`src/rtl/sic_alu_lock_arbiter_pkg.sv`:
```
// Shared types and helpers for the SIC-to-ALU lock arbiter slice.
// Pool sizes live here so the interface, the picker and the top agree on widths.
package sic_pkg;

    localparam int NUM_SIC    = 4;
    localparam int NUM_ALU    = 2;
    localparam int ID_WIDTH   = 8;
    localparam int HOLD_LIMIT_DFLT = 64;

    localparam int SIC_IDX_W  = (NUM_SIC > 1) ? $clog2(NUM_SIC) : 1;
    localparam int ALU_IDX_W  = (NUM_ALU > 1) ? $clog2(NUM_ALU) : 1;
    localparam int BUSY_W     = $clog2(NUM_ALU + 1);
    // Wide enough for any practical hold limit; the counter saturates at the limit.
    localparam int HOLD_CNT_W = 16;

    typedef logic [ALU_IDX_W-1:0]  alu_idx_t;
    typedef logic [SIC_IDX_W-1:0]  sic_idx_t;
    typedef logic [ID_WIDTH-1:0]   id_t;
    typedef logic [HOLD_CNT_W-1:0] hold_cnt_t;

    typedef struct packed {
        logic      valid;
        sic_idx_t  owner;
        hold_cnt_t hold_cnt;
    } alu_owner_t;

    // id_a is older than id_b when the modular difference is negative.
    // Equal IDs return 0 so the caller's index order breaks the tie.
    function automatic logic is_older(id_t id_a, id_t id_b);
        logic signed [ID_WIDTH-1:0] diff;
        diff = signed'(id_a - id_b);
        return (diff < 0);
    endfunction

endpackage

```
`src/rtl/sic_alu_lock_arbiter_if.sv`:
```
// Request/grant bundle between the SIC execution sub-units and the ALU lock arbiter.
interface sic_alu_lock_arbiter_if
    import sic_pkg::*;
    ();

    logic [NUM_SIC-1:0]   req;
    id_t  [NUM_SIC-1:0]   req_issue_id;
    logic [NUM_SIC-1:0]   release_lock;

    logic [NUM_SIC-1:0]   grant;
    alu_idx_t [NUM_SIC-1:0] sic_alu_idx;
    logic [NUM_ALU-1:0]   alu_owner_valid;
    sic_idx_t [NUM_ALU-1:0] alu_owner;
    logic [BUSY_W-1:0]    busy_count;
    logic                 hold_err;

    modport master (
        output req, req_issue_id, release_lock,
        input  grant, sic_alu_idx, alu_owner_valid, alu_owner, busy_count, hold_err
    );

    modport slave (
        input  req, req_issue_id, release_lock,
        output grant, sic_alu_idx, alu_owner_valid, alu_owner, busy_count, hold_err
    );

endinterface

```
`src/rtl/sic_alu_lock_arbiter_oldest_pick.sv`:
```
// Selects the oldest pending SIC by issue_id; ties go to the lower SIC index.
module sic_alu_oldest_pick
    import sic_pkg::*;
(
    input  logic [NUM_SIC-1:0] pending,
    input  id_t  [NUM_SIC-1:0] ids,
    output logic               pick_valid,
    output sic_idx_t           pick_idx
);

    // Running-best reduction: a later candidate replaces the best only if strictly older.
    always_comb begin
        pick_valid = 1'b0;
        pick_idx   = '0;
        for (int i = 0; i < NUM_SIC; i++) begin
            if (pending[i] && (!pick_valid || is_older(ids[i], ids[pick_idx]))) begin
                pick_valid = 1'b1;
                pick_idx   = sic_idx_t'(i);
            end
        end
    end

endmodule

```
`src/rtl/sic_alu_lock_arbiter.sv`:
```
// Lock arbiter sharing NUM_ALU ALUs among NUM_SIC SICs: one allocation per cycle
// to the oldest pending requester, locks held until release_lock, hold watchdog.
module sic_alu_lock_arbiter
    import sic_pkg::*;
#(
    parameter int HOLD_LIMIT = HOLD_LIMIT_DFLT
) (
    input  logic                   clk,
    input  logic                   rst_n,
    sic_alu_lock_arbiter_if.slave  bus
);

    localparam hold_cnt_t HOLD_MAX = hold_cnt_t'(HOLD_LIMIT);

    alu_owner_t [NUM_ALU-1:0] alu_q;
    alu_owner_t [NUM_ALU-1:0] alu_d;
    logic                     hold_err_q;
    logic                     hold_hit;

    logic [NUM_SIC-1:0]       held;
    alu_idx_t [NUM_SIC-1:0]   sic_alu_idx_c;
    logic [NUM_SIC-1:0]       pending;
    logic                     pick_valid;
    sic_idx_t                 pick_idx;
    logic                     free_valid;
    alu_idx_t                 free_idx;
    logic                     alloc;
    logic [BUSY_W-1:0]        busy_c;

    // Reverse map: which SICs hold a lock and on which ALU.
    always_comb begin
        held          = '0;
        sic_alu_idx_c = '0;
        for (int a = 0; a < NUM_ALU; a++) begin
            if (alu_q[a].valid) begin
                held[alu_q[a].owner]          = 1'b1;
                sic_alu_idx_c[alu_q[a].owner] = alu_idx_t'(a);
            end
        end
    end

    // A release in the same cycle withdraws the SIC from contention.
    assign pending = bus.req & ~held & ~bus.release_lock;

    sic_alu_oldest_pick u_pick (
        .pending    (pending),
        .ids        (bus.req_issue_id),
        .pick_valid (pick_valid),
        .pick_idx   (pick_idx)
    );

    // Lowest-index free ALU; an ALU being released this cycle still reads as busy.
    always_comb begin
        free_valid = 1'b0;
        free_idx   = '0;
        for (int a = NUM_ALU - 1; a >= 0; a--) begin
            if (!alu_q[a].valid) begin
                free_valid = 1'b1;
                free_idx   = alu_idx_t'(a);
            end
        end
    end

    assign alloc = pick_valid && free_valid;

    // Per-ALU next state: release, watchdog count, or fresh allocation.
    always_comb begin
        alu_d    = alu_q;
        hold_hit = 1'b0;
        for (int a = 0; a < NUM_ALU; a++) begin
            if (alu_q[a].valid) begin
                if (bus.release_lock[alu_q[a].owner]) begin
                    alu_d[a] = '0;
                end else if (alu_q[a].hold_cnt != HOLD_MAX) begin
                    alu_d[a].hold_cnt = alu_q[a].hold_cnt + hold_cnt_t'(1);
                end
            end else if (alloc && (free_idx == alu_idx_t'(a))) begin
                alu_d[a].valid    = 1'b1;
                alu_d[a].owner    = pick_idx;
                alu_d[a].hold_cnt = '0;
            end
            if (alu_d[a].valid && (alu_d[a].hold_cnt == HOLD_MAX)) begin
                hold_hit = 1'b1;
            end
        end
    end

    // Owner registers; asynchronous reset drops every lock at once.
    always_ff @(posedge clk or negedge rst_n) begin
        if (!rst_n) begin
            alu_q <= '0;
        end else begin
            alu_q <= alu_d;
        end
    end

    // Sticky watchdog flag, cleared only by reset.
    always_ff @(posedge clk or negedge rst_n) begin
        if (!rst_n) begin
            hold_err_q <= 1'b0;
        end else if (hold_hit) begin
            hold_err_q <= 1'b1;
        end
    end

    // Count of locked ALUs and per-ALU ownership outputs.
    always_comb begin
        busy_c = '0;
        for (int a = 0; a < NUM_ALU; a++) begin
            busy_c                  = busy_c + BUSY_W'(alu_q[a].valid);
            bus.alu_owner_valid[a]  = alu_q[a].valid;
            bus.alu_owner[a]        = alu_q[a].owner;
        end
    end

    assign bus.grant       = held;
    assign bus.sic_alu_idx = sic_alu_idx_c;
    assign bus.busy_count  = busy_c;
    assign bus.hold_err    = hold_err_q;

endmodule
```
`src/flat_wrapper.sv`:
```
// flat-port wrapper written by rule: the top's interface ports become plain ports
module sic_alu_lock_arbiter_flat import sic_pkg::*;
#(
    parameter int HOLD_LIMIT = HOLD_LIMIT_DFLT
)
  (clk, rst_n, bus_req, bus_req_issue_id, bus_release_lock, bus_grant, bus_sic_alu_idx, bus_alu_owner_valid, bus_alu_owner, bus_busy_count, bus_hold_err);
  sic_alu_lock_arbiter_if bus_i ();
  input  logic clk;
  input  logic rst_n;
  input wire logic [$bits(bus_i.req)-1:0] bus_req;
  input wire logic [$bits(bus_i.req_issue_id)-1:0] bus_req_issue_id;
  input wire logic [$bits(bus_i.release_lock)-1:0] bus_release_lock;
  output wire logic [$bits(bus_i.grant)-1:0] bus_grant;
  output wire logic [$bits(bus_i.sic_alu_idx)-1:0] bus_sic_alu_idx;
  output wire logic [$bits(bus_i.alu_owner_valid)-1:0] bus_alu_owner_valid;
  output wire logic [$bits(bus_i.alu_owner)-1:0] bus_alu_owner;
  output wire logic [$bits(bus_i.busy_count)-1:0] bus_busy_count;
  output wire logic [$bits(bus_i.hold_err)-1:0] bus_hold_err;
  assign bus_i.req = bus_req;
  assign bus_i.req_issue_id = bus_req_issue_id;
  assign bus_i.release_lock = bus_release_lock;
  assign bus_grant = bus_i.grant;
  assign bus_sic_alu_idx = bus_i.sic_alu_idx;
  assign bus_alu_owner_valid = bus_i.alu_owner_valid;
  assign bus_alu_owner = bus_i.alu_owner;
  assign bus_busy_count = bus_i.busy_count;
  assign bus_hold_err = bus_i.hold_err;
  sic_alu_lock_arbiter #(.HOLD_LIMIT(HOLD_LIMIT)) u_core (.clk(clk), .rst_n(rst_n), .bus(bus_i));
endmodule
```
`config.mk`:
```
export PLATFORM = asap7
export DESIGN_NAME = sic_alu_lock_arbiter_flat
export DESIGN_NICKNAME = d
export VERILOG_FILES = /design/src/rtl/sic_alu_lock_arbiter_pkg.sv /design/src/rtl/sic_alu_lock_arbiter_if.sv /design/src/rtl/sic_alu_lock_arbiter_oldest_pick.sv /design/src/rtl/sic_alu_lock_arbiter.sv /design/src/flat_wrapper.sv
export SDC_FILE = /design/constraint.sdc
export NUM_CORES = 1
export LEC_CHECK = 0
export BUFFER_PORTS_ARGS = -buffer_cell BUFx2_ASAP7_75t_R
export CAP_MARGIN = 0
export CORE_MARGIN = 1
export CORE_UTILIZATION = 45
export CORNER = TC
export DETAILED_ROUTE_END_ITERATION = 16
export PLACE_DENSITY = 0.66
export SETUP_SLACK_MARGIN = 15.0
export SLEW_MARGIN = 20
export SYNTH_ARGS = -nofsm -noshare
export SYNTH_HDL_FRONTEND = slang
export SYNTH_SLANG_ARGS = --single-unit
```
`constraint.sdc`:
```
# times in ps, capacitances in fF
create_clock -name clk -period 1003 [get_ports clk]
set_input_delay 150.45 -clock clk [delete_from_list [all_inputs] [get_ports clk]]
set_output_delay 150.45 -clock clk [all_outputs]
set_load 1 [all_outputs]
```
==> flow_summary.json, run 1 <==
{
  "m4_usage_pct": 2.78,
  "async_flop_share_pct": 100,
  "drt_iter0_markers": 141,
  "synth_area_um2": 56.5,
  "place_hpwl_um": 923,
  "synthAdderAreaFrac_pct": 3.49,
  "grt_max_degree": 40,
  "fin_ws_ps": 336,
  "via_count": 4573,
  "grt_pass1_vias": 4185,
  "seq_power_share_pct": 21.8,
  "start_util_pct": 45.9,
  "synth_top_area_share_pct": 26.2,
  "cp_slowest_stage_delay_ps": 109,
  "htreeDepth": 2,
  "cts.sinks": 39,
  "cts_tree": "done",
  "clk_pin_slew_ps": 24,
  "fp.dieW_um": 13.2,
  "grt_overflow_total": 0,
  "synth_area_leaders": "DFFASRHQNx1 (26%), AO21x1 (7.0%), OA21x2 (6.3%)",
  "worst-path-buf-inv": 1,
  "synth_warnings": 1,
  "setup_viol": 0,
  "die_h_um": 13.2,
  "clkLatencyLatePin_ps": 57,
  "via_per_inst": 7.36,
  "ios": 59,
  "drv_cap": 0,
  "track_usage_pct": 8.21,
  "wl_um": 1170,
  "wl_per_cell_um": 1.88,
  "diodes": 0,
  "hold_buffers": 0,
  "seq_area_frac_synth_pct": 26.2,
  "pwr_density_cell_nw_per_um2": 3810,
  "worst-endpoint-required_ps": 1043,
  "drtPass1Iterations": 4,
  "cp_max_fo": 13,
  "worstSetupEndpointType": "register",
  "final_util_pct": 51.0,
  "cts_setup_buffers": 0,
  "std_cell_rows": 41,
  "layout_commonest_cell": "BUFx2",
  "rsz0062_at_grt": "no",
  "min_period_over_period_pct": 66.5,
  "m2_usage_pct": 19.9,
  "setup-tns-final_ps": 0,
  "rrSetupSlack_ps": 336,
  "period_needed_ps": 667,
  "p_leak_nw": 46.9,
  "synth_compound_area_share_pct": 31.3,
  "net-switching-power_w": 0.000112,
  "worstMarginPinSlew_ps": 172,
  "p_clk_share_pct": 12.7,
  "core_um2": 123,
  "status": "finished, final reports clean",
  "drc": 0,
  "dp.cells": 613,
  "clock.fmax_ghz": 1.50,
  "min_path_type": "register to register",
  "cp_top_family": "simple AND/OR/NAND/NOR gates",
  "max_slew_margin_pct": 46.3,
  "synth-xor-area-share_pct": 4.08,
  "combPwrFrac_pct": 65.5,
  "synth_top_area_cell": "DFFASRHQNx1",
  "critical-path-slowest-cell": "DFFASRHQNx1",
  "drt.antenna.violating_nets": 0,
  "postSynthAreaPerCell_um2": 0.122,
  "synth_simple_gate_area_share_pct": 25.2,
  "synth_seq_cells": 39,
  "numCtsBuffers": 5,
  "nets": 580,
  "hold_viol": 0,
  "finalMaxSlewViolations": 0,
  "synth_comb_area_leader": "compound AO/OA/AOI/OAI gates",
  "syn_to_final_growth_pct": 11.3,
  "portBuffers": 58,
  "max-clock-path-buffers": 2,
  "finalWeightedCongestion": 0.583,
  "skew_ps": 3.44,
  "cp-start-kind": "register",
  "ir_drop_mv": 1.84,
  "grt_pass1_wl_um": 1910,
  "p_int_w": 0.000127,
  "drive_gt1_share_pct": 35.1,
  "finalNonFillerCells": 621,
  "ctsRootBufferMaster": "BUFx4",
  "pre_cts_slack_ps": 290,
  "use_m3_pct": 15.5,
  "ys.flop_type": "DFFASRHQNx1",
  "mostFrequentLayoutCells": "BUFx2 (59), INVx1 (54), AO21x1 (45)",
  "dieArea_um2": 174,
  "cts_resized": 0,
  "critPathArrivalTime_ps": 707,
  "grt-busiest-layer": "M2",
  "synthCells": 464,
  "switching_share_pct": 46.9,
  "crit_type": "register to register",
  "ys_types": 46,
  "cp_cell_sequence": "INVx6 -> AO33x2 -> OR3x1 -> AND3x2 -> AND2x2 -> OR3x1 -> AND2x4 -> OA21x2 -> AO21x1 -> OR4x1 -> OR4x1 -> AO21x1 -> OR5x1 -> NAND2x1"
}
## area by class of cell
| type | count | area, um^2 |
|---|---|---|
| well taps | 82 | 2.39 |
| repair buffers | 58 | 4.23 |
| clock inverters | 1 | 0.0875 |
| inverters | 58 | 2.68 |
| multi-input cells | 337 | 36.2 |
| clock buffers | 7 | 0.787 |
| flip-flops and latches | 39 | 14.8 |
| fillers | 679 | 60.3 |
| tie cells | 39 | 1.71 |
## synth_stat cells, types with 3 or more instances
| master | number |
|---|---|
| INVx1 | 54 |
| AO21x1 | 45 |
| DFFASRHQNx1 | 39 |
| OA21x2 | 35 |
| OR3x1 | 31 |
| NAND2x1 | 27 |
| OAI21x1 | 22 |
| AND2x2 | 18 |
| AND3x1 | 17 |
| BUFx2 | 16 |
| OA211x2 | 16 |
| MAJx2 | 15 |
| OR2x2 | 15 |
| NOR2x1 | 12 |
| XNOR2x2 | 9 |
| AO221x1 | 8 |
| AOI21x1 | 8 |
| OR4x1 | 8 |
| AND4x1 | 7 |
| AOI22x1 | 7 |
| BUFx3 | 6 |
| AND5x1 | 5 |
| BUFx6f | 4 |
| AO33x2 | 3 |
| AOI211x1 | 3 |
| OR5x1 | 3 |
| XNOR2x1 | 3 |
## logic make-up after synthesis
kind of cell	count (synthesis)
and+or+nand+nor	151
xor gates and xnor gates	14
other	1
buffers and inverters	87
AOI/OAI and AO/OA	157
adders and majority gates	15
DFF	39
## sequential cells by signal (all words and copies together) (netlist names)
signal and count:
u_core.bus.alu_owner_valid 2, u_core.bus.alu_owner 4, u_core.bus.hold_err 1, u_core.alu_q 32
## through the flow
step                total power [W]  hold slack (ps)  cell area (um^2)
global placement           0.000208             69.5              62.0
floorplan                  0.000200             63.3              58.1
CTS                        0.000240             68.6              62.9
detailed placement         0.000209             69.4              62.0
finish                     0.000239             69.0              62.9
global route               0.000250             70.4              62.9
## power by group through the flow
stage | logic [W] | clock network (W) | registers, W
final | 0.000157 | 0.0000304 | 0.0000523
after global routing | 0.000165 | 0.0000324 | 0.0000528
after CTS | 0.000157 | 0.0000312 | 0.0000520
after detailed placement | 0.000156 | 0 | 0.0000527
after global placement | 0.000155 | 0 | 0.0000528
after floorplan | 0.000156 | 0 | 0.0000448
## layer usage
metal / wire length (um) / vias up
M3: 549 / 297
M2: 458 / 2491
M1: - / 1749
M7: 0 / -
M6: 0 / 0
M5: 33 / 0
M4: 126 / 36
## worst paths after layout
kind	cells past startpoint	endpoint	from
max	14	u_core.bus.hold_err	u_core.bus.alu_owner_valid[1]
min	1	u_core.alu_q[15]	u_core.alu_q[15]
max reg2reg	14	u_core.bus.hold_err	u_core.bus.alu_owner_valid[1]
min reg2reg	1	u_core.alu_q[15]	u_core.alu_q[15]
max in group asynchronous	1	u_core.bus.alu_owner_valid[1]	rst_n
min in group asynchronous	1	u_core.alu_q[13]	rst_n
No activity file was read; power rests on OpenSTA's default activity.
==> run 2: changes to the inputs <==
==> constraint.sdc (replaced) <==
# times in ps, capacitances in fF
create_clock -name clk -period 639 [get_ports clk]
set_input_delay 95.85 -clock clk [delete_from_list [all_inputs] [get_ports clk]]
set_output_delay 95.85 -clock clk [all_outputs]
set_load 1 [all_outputs]
==> flow_summary.json, run 2 (synthesized netlist as in run 1, its figures left out) <==
{
  "crit_type": "register to register",
  "drc": 0,
  "finalMaxSlewViolations": 0,
  "std_cell_rows": 41,
  "setup-tns-final_ps": 0,
  "finalWeightedCongestion": 0.577,
  "clkLatencyLatePin_ps": 58,
  "drtPass1Iterations": 4,
  "max_slew_margin_pct": 45.5,
  "wl_per_cell_um": 1.87,
  "rrSetupSlack_ps": 32,
  "drive_gt1_share_pct": 36.9,
  "place_hpwl_um": 931,
  "p_clk_share_pct": 12.5,
  "period_needed_ps": 607,
  "final_util_pct": 52.1,
  "multiInputGateArea_um2": 36.2,
  "seq_area_um2": 14.8,
  "grt_pass1_vias": 4221,
  "clk_pin_slew_ps": 27,
  "nets": 594,
  "min_path_type": "input pin to asynchronous set/reset pin",
  "drt_iter0_markers": 93,
  "p_leak_nw": 48.7,
  "hold_viol": 0,
  "core_um2": 123,
  "ctsRootBufferMaster": "BUFx4",
  "r2r-end": "u_core.bus.alu_owner[0]",
  "dieArea_um2": 174,
  "worst-endpoint-required_ps": 684,
  "fp.dieW_um": 13.2,
  "track_usage_pct": 8.25,
  "grt_pass1_wl_um": 1940,
  "grt_max_degree": 40,
  "net-switching-power_w": 0.000182,
  "wl_um": 1190,
  "rsz0062_at_grt": "no",
  "r2r-start": "u_core.bus.alu_owner[0]",
  "top_register": "u_core.alu_q",
  "grt_overflow_total": 0,
  "setup_viol": 0,
  "m3WireLength_um": 558,
  "skew_ps": 4.27,
  "die_h_um": 13.2,
  "via_count": 4585,
  "mostFrequentLayoutCells": "BUFx2 (58), INVx1 (54), AO21x1 (45)",
  "ios": 59,
  "cts_tree": "done",
  "cp_max_fo": 12,
  "drt.antenna.violating_nets": 0,
  "portBuffers": 58,
  "switching_share_pct": 46.5,
  "hold_buffers": 0,
  "cp-start-kind": "register",
  "worstMarginPinSlew_ps": 174,
  "cts.sinks": 39,
  "clock.fmax_ghz": 1.65,
  "p_int_w": 0.000209,
  "fillers": 677,
  "layout_commonest_cell": "BUFx2",
  "seq_power_share_pct": 19.0,
  "diodes": 0,
  "ir_drop_mv": 3.05,
  "worstSetupEndpointType": "register",
  "start_util_pct": 45.9,
  "status": "finished, final reports clean",
  "critPathArrivalTime_ps": 652,
  "pwr_density_cell_nw_per_um2": 6090,
  "htreeDepth": 2,
  "reg2reg_depth": 16,
  "min_period_over_period_pct": 95.0,
  "m2Wirelength_um": 482,
  "largest_reg_flops": 32,
  "syn_to_final_growth_pct": 13.5,
  "via_per_inst": 7.22,
  "combPwrFrac_pct": 68.5,
  "m4_wirelength_um": 115,
  "max-clock-path-buffers": 2,
  "numCtsBuffers": 5,
  "drv_cap": 0
}
==> run 2: final cells by class <==
| class | count | area share (%) |
|---|---|---|
| clock buffer | 6 | 1.11 |
| inverter | 58 | 4.18 |
| tap | 82 | 3.73 |
| timing repair buffer | 72 | 8.51 |
| tie | 39 | 2.66 |
| clock inverter | 2 | 0.273 |
| sequential | 39 | 23.1 |
| multi-input combinational | 337 | 56.5 |
==> run 2: worst max-delay path: stages (launching register included) <==
cell,delay [ps]
DFFASRHQNx1,87
INVx2,21
AO33x2,52
NOR3x2,39
AND2x4,40
AOI22x1,13
OA211x2,46
XNOR2x2,32
AND4x1,29
AOI221x1,26
XNOR2x1,36
OA211x2,36
AO21x1,25
MAJx2,30
MAJx2,29
XNOR2x1,20
OA21x2,27
==> run 2: stage by stage <==
stage	cell area (um^2)	worst slack, ps	hold WS, ps	std cells	power (W)
floorplan	58.1	28.5	63.3	502	0.000315
global placement	62.9	20.6	67.7	623	0.000334
detailed placement	62.9	13.7	68.4	623	0.000337
CTS	63.7	30.0	67.9	631	0.000385
global route	64.1	18.2	70.3	635	0.000407
finish	64.1	32.3	68.0	635	0.000391
==> run 2: worst max-delay path by stage <==
stage                                        from  slack [ps]                       to
final                     u_core.bus.alu_owner[0]          32  u_core.bus.alu_owner[0]
after global routing      u_core.bus.alu_owner[0]          18  u_core.bus.alu_owner[2]
after CTS                 u_core.bus.alu_owner[3]          30  u_core.bus.alu_owner[0]
after detailed placement     bus_req_issue_id[11]          14  u_core.bus.alu_owner[0]
after global placement       bus_req_issue_id[11]          21  u_core.bus.alu_owner[0]
after floorplan               bus_req_issue_id[3]          29  u_core.bus.alu_owner[0]
==> run 2: per-layer routing <==
| metal | track usage [%] | vias up | part of all wire (%) |
|---|---|---|---|
| M6 | 0 | 0 | 0 |
| M4 | 2.92 | 31 | 9.7 |
| M7 | 0 | - | 0 |
| M2 | 20.4 | 2516 | 41 |
| M1 | - | 1778 | - |
| M3 | 15.5 | 260 | 47 |
| M5 | 1.73 | 0 | 2.4 |
==> run 2: what timing repair did <==
item                                    4_1_cts  5_1_grt
endpoints found under the setup margin        0        5
gates resized for setup                       0        1
setup buffers                                 0        4
==> run 2: power groups by stage <==
stage	logic (W)	clock network, W	registers, W
finish	0.000267	0.0000488	0.0000744
global route	0.000281	0.0000515	0.0000749
CTS	0.000260	0.0000495	0.0000756
detailed placement	0.000260	0	0.0000768
global placement	0.000258	0	0.0000769
floorplan	0.000244	0	0.0000704
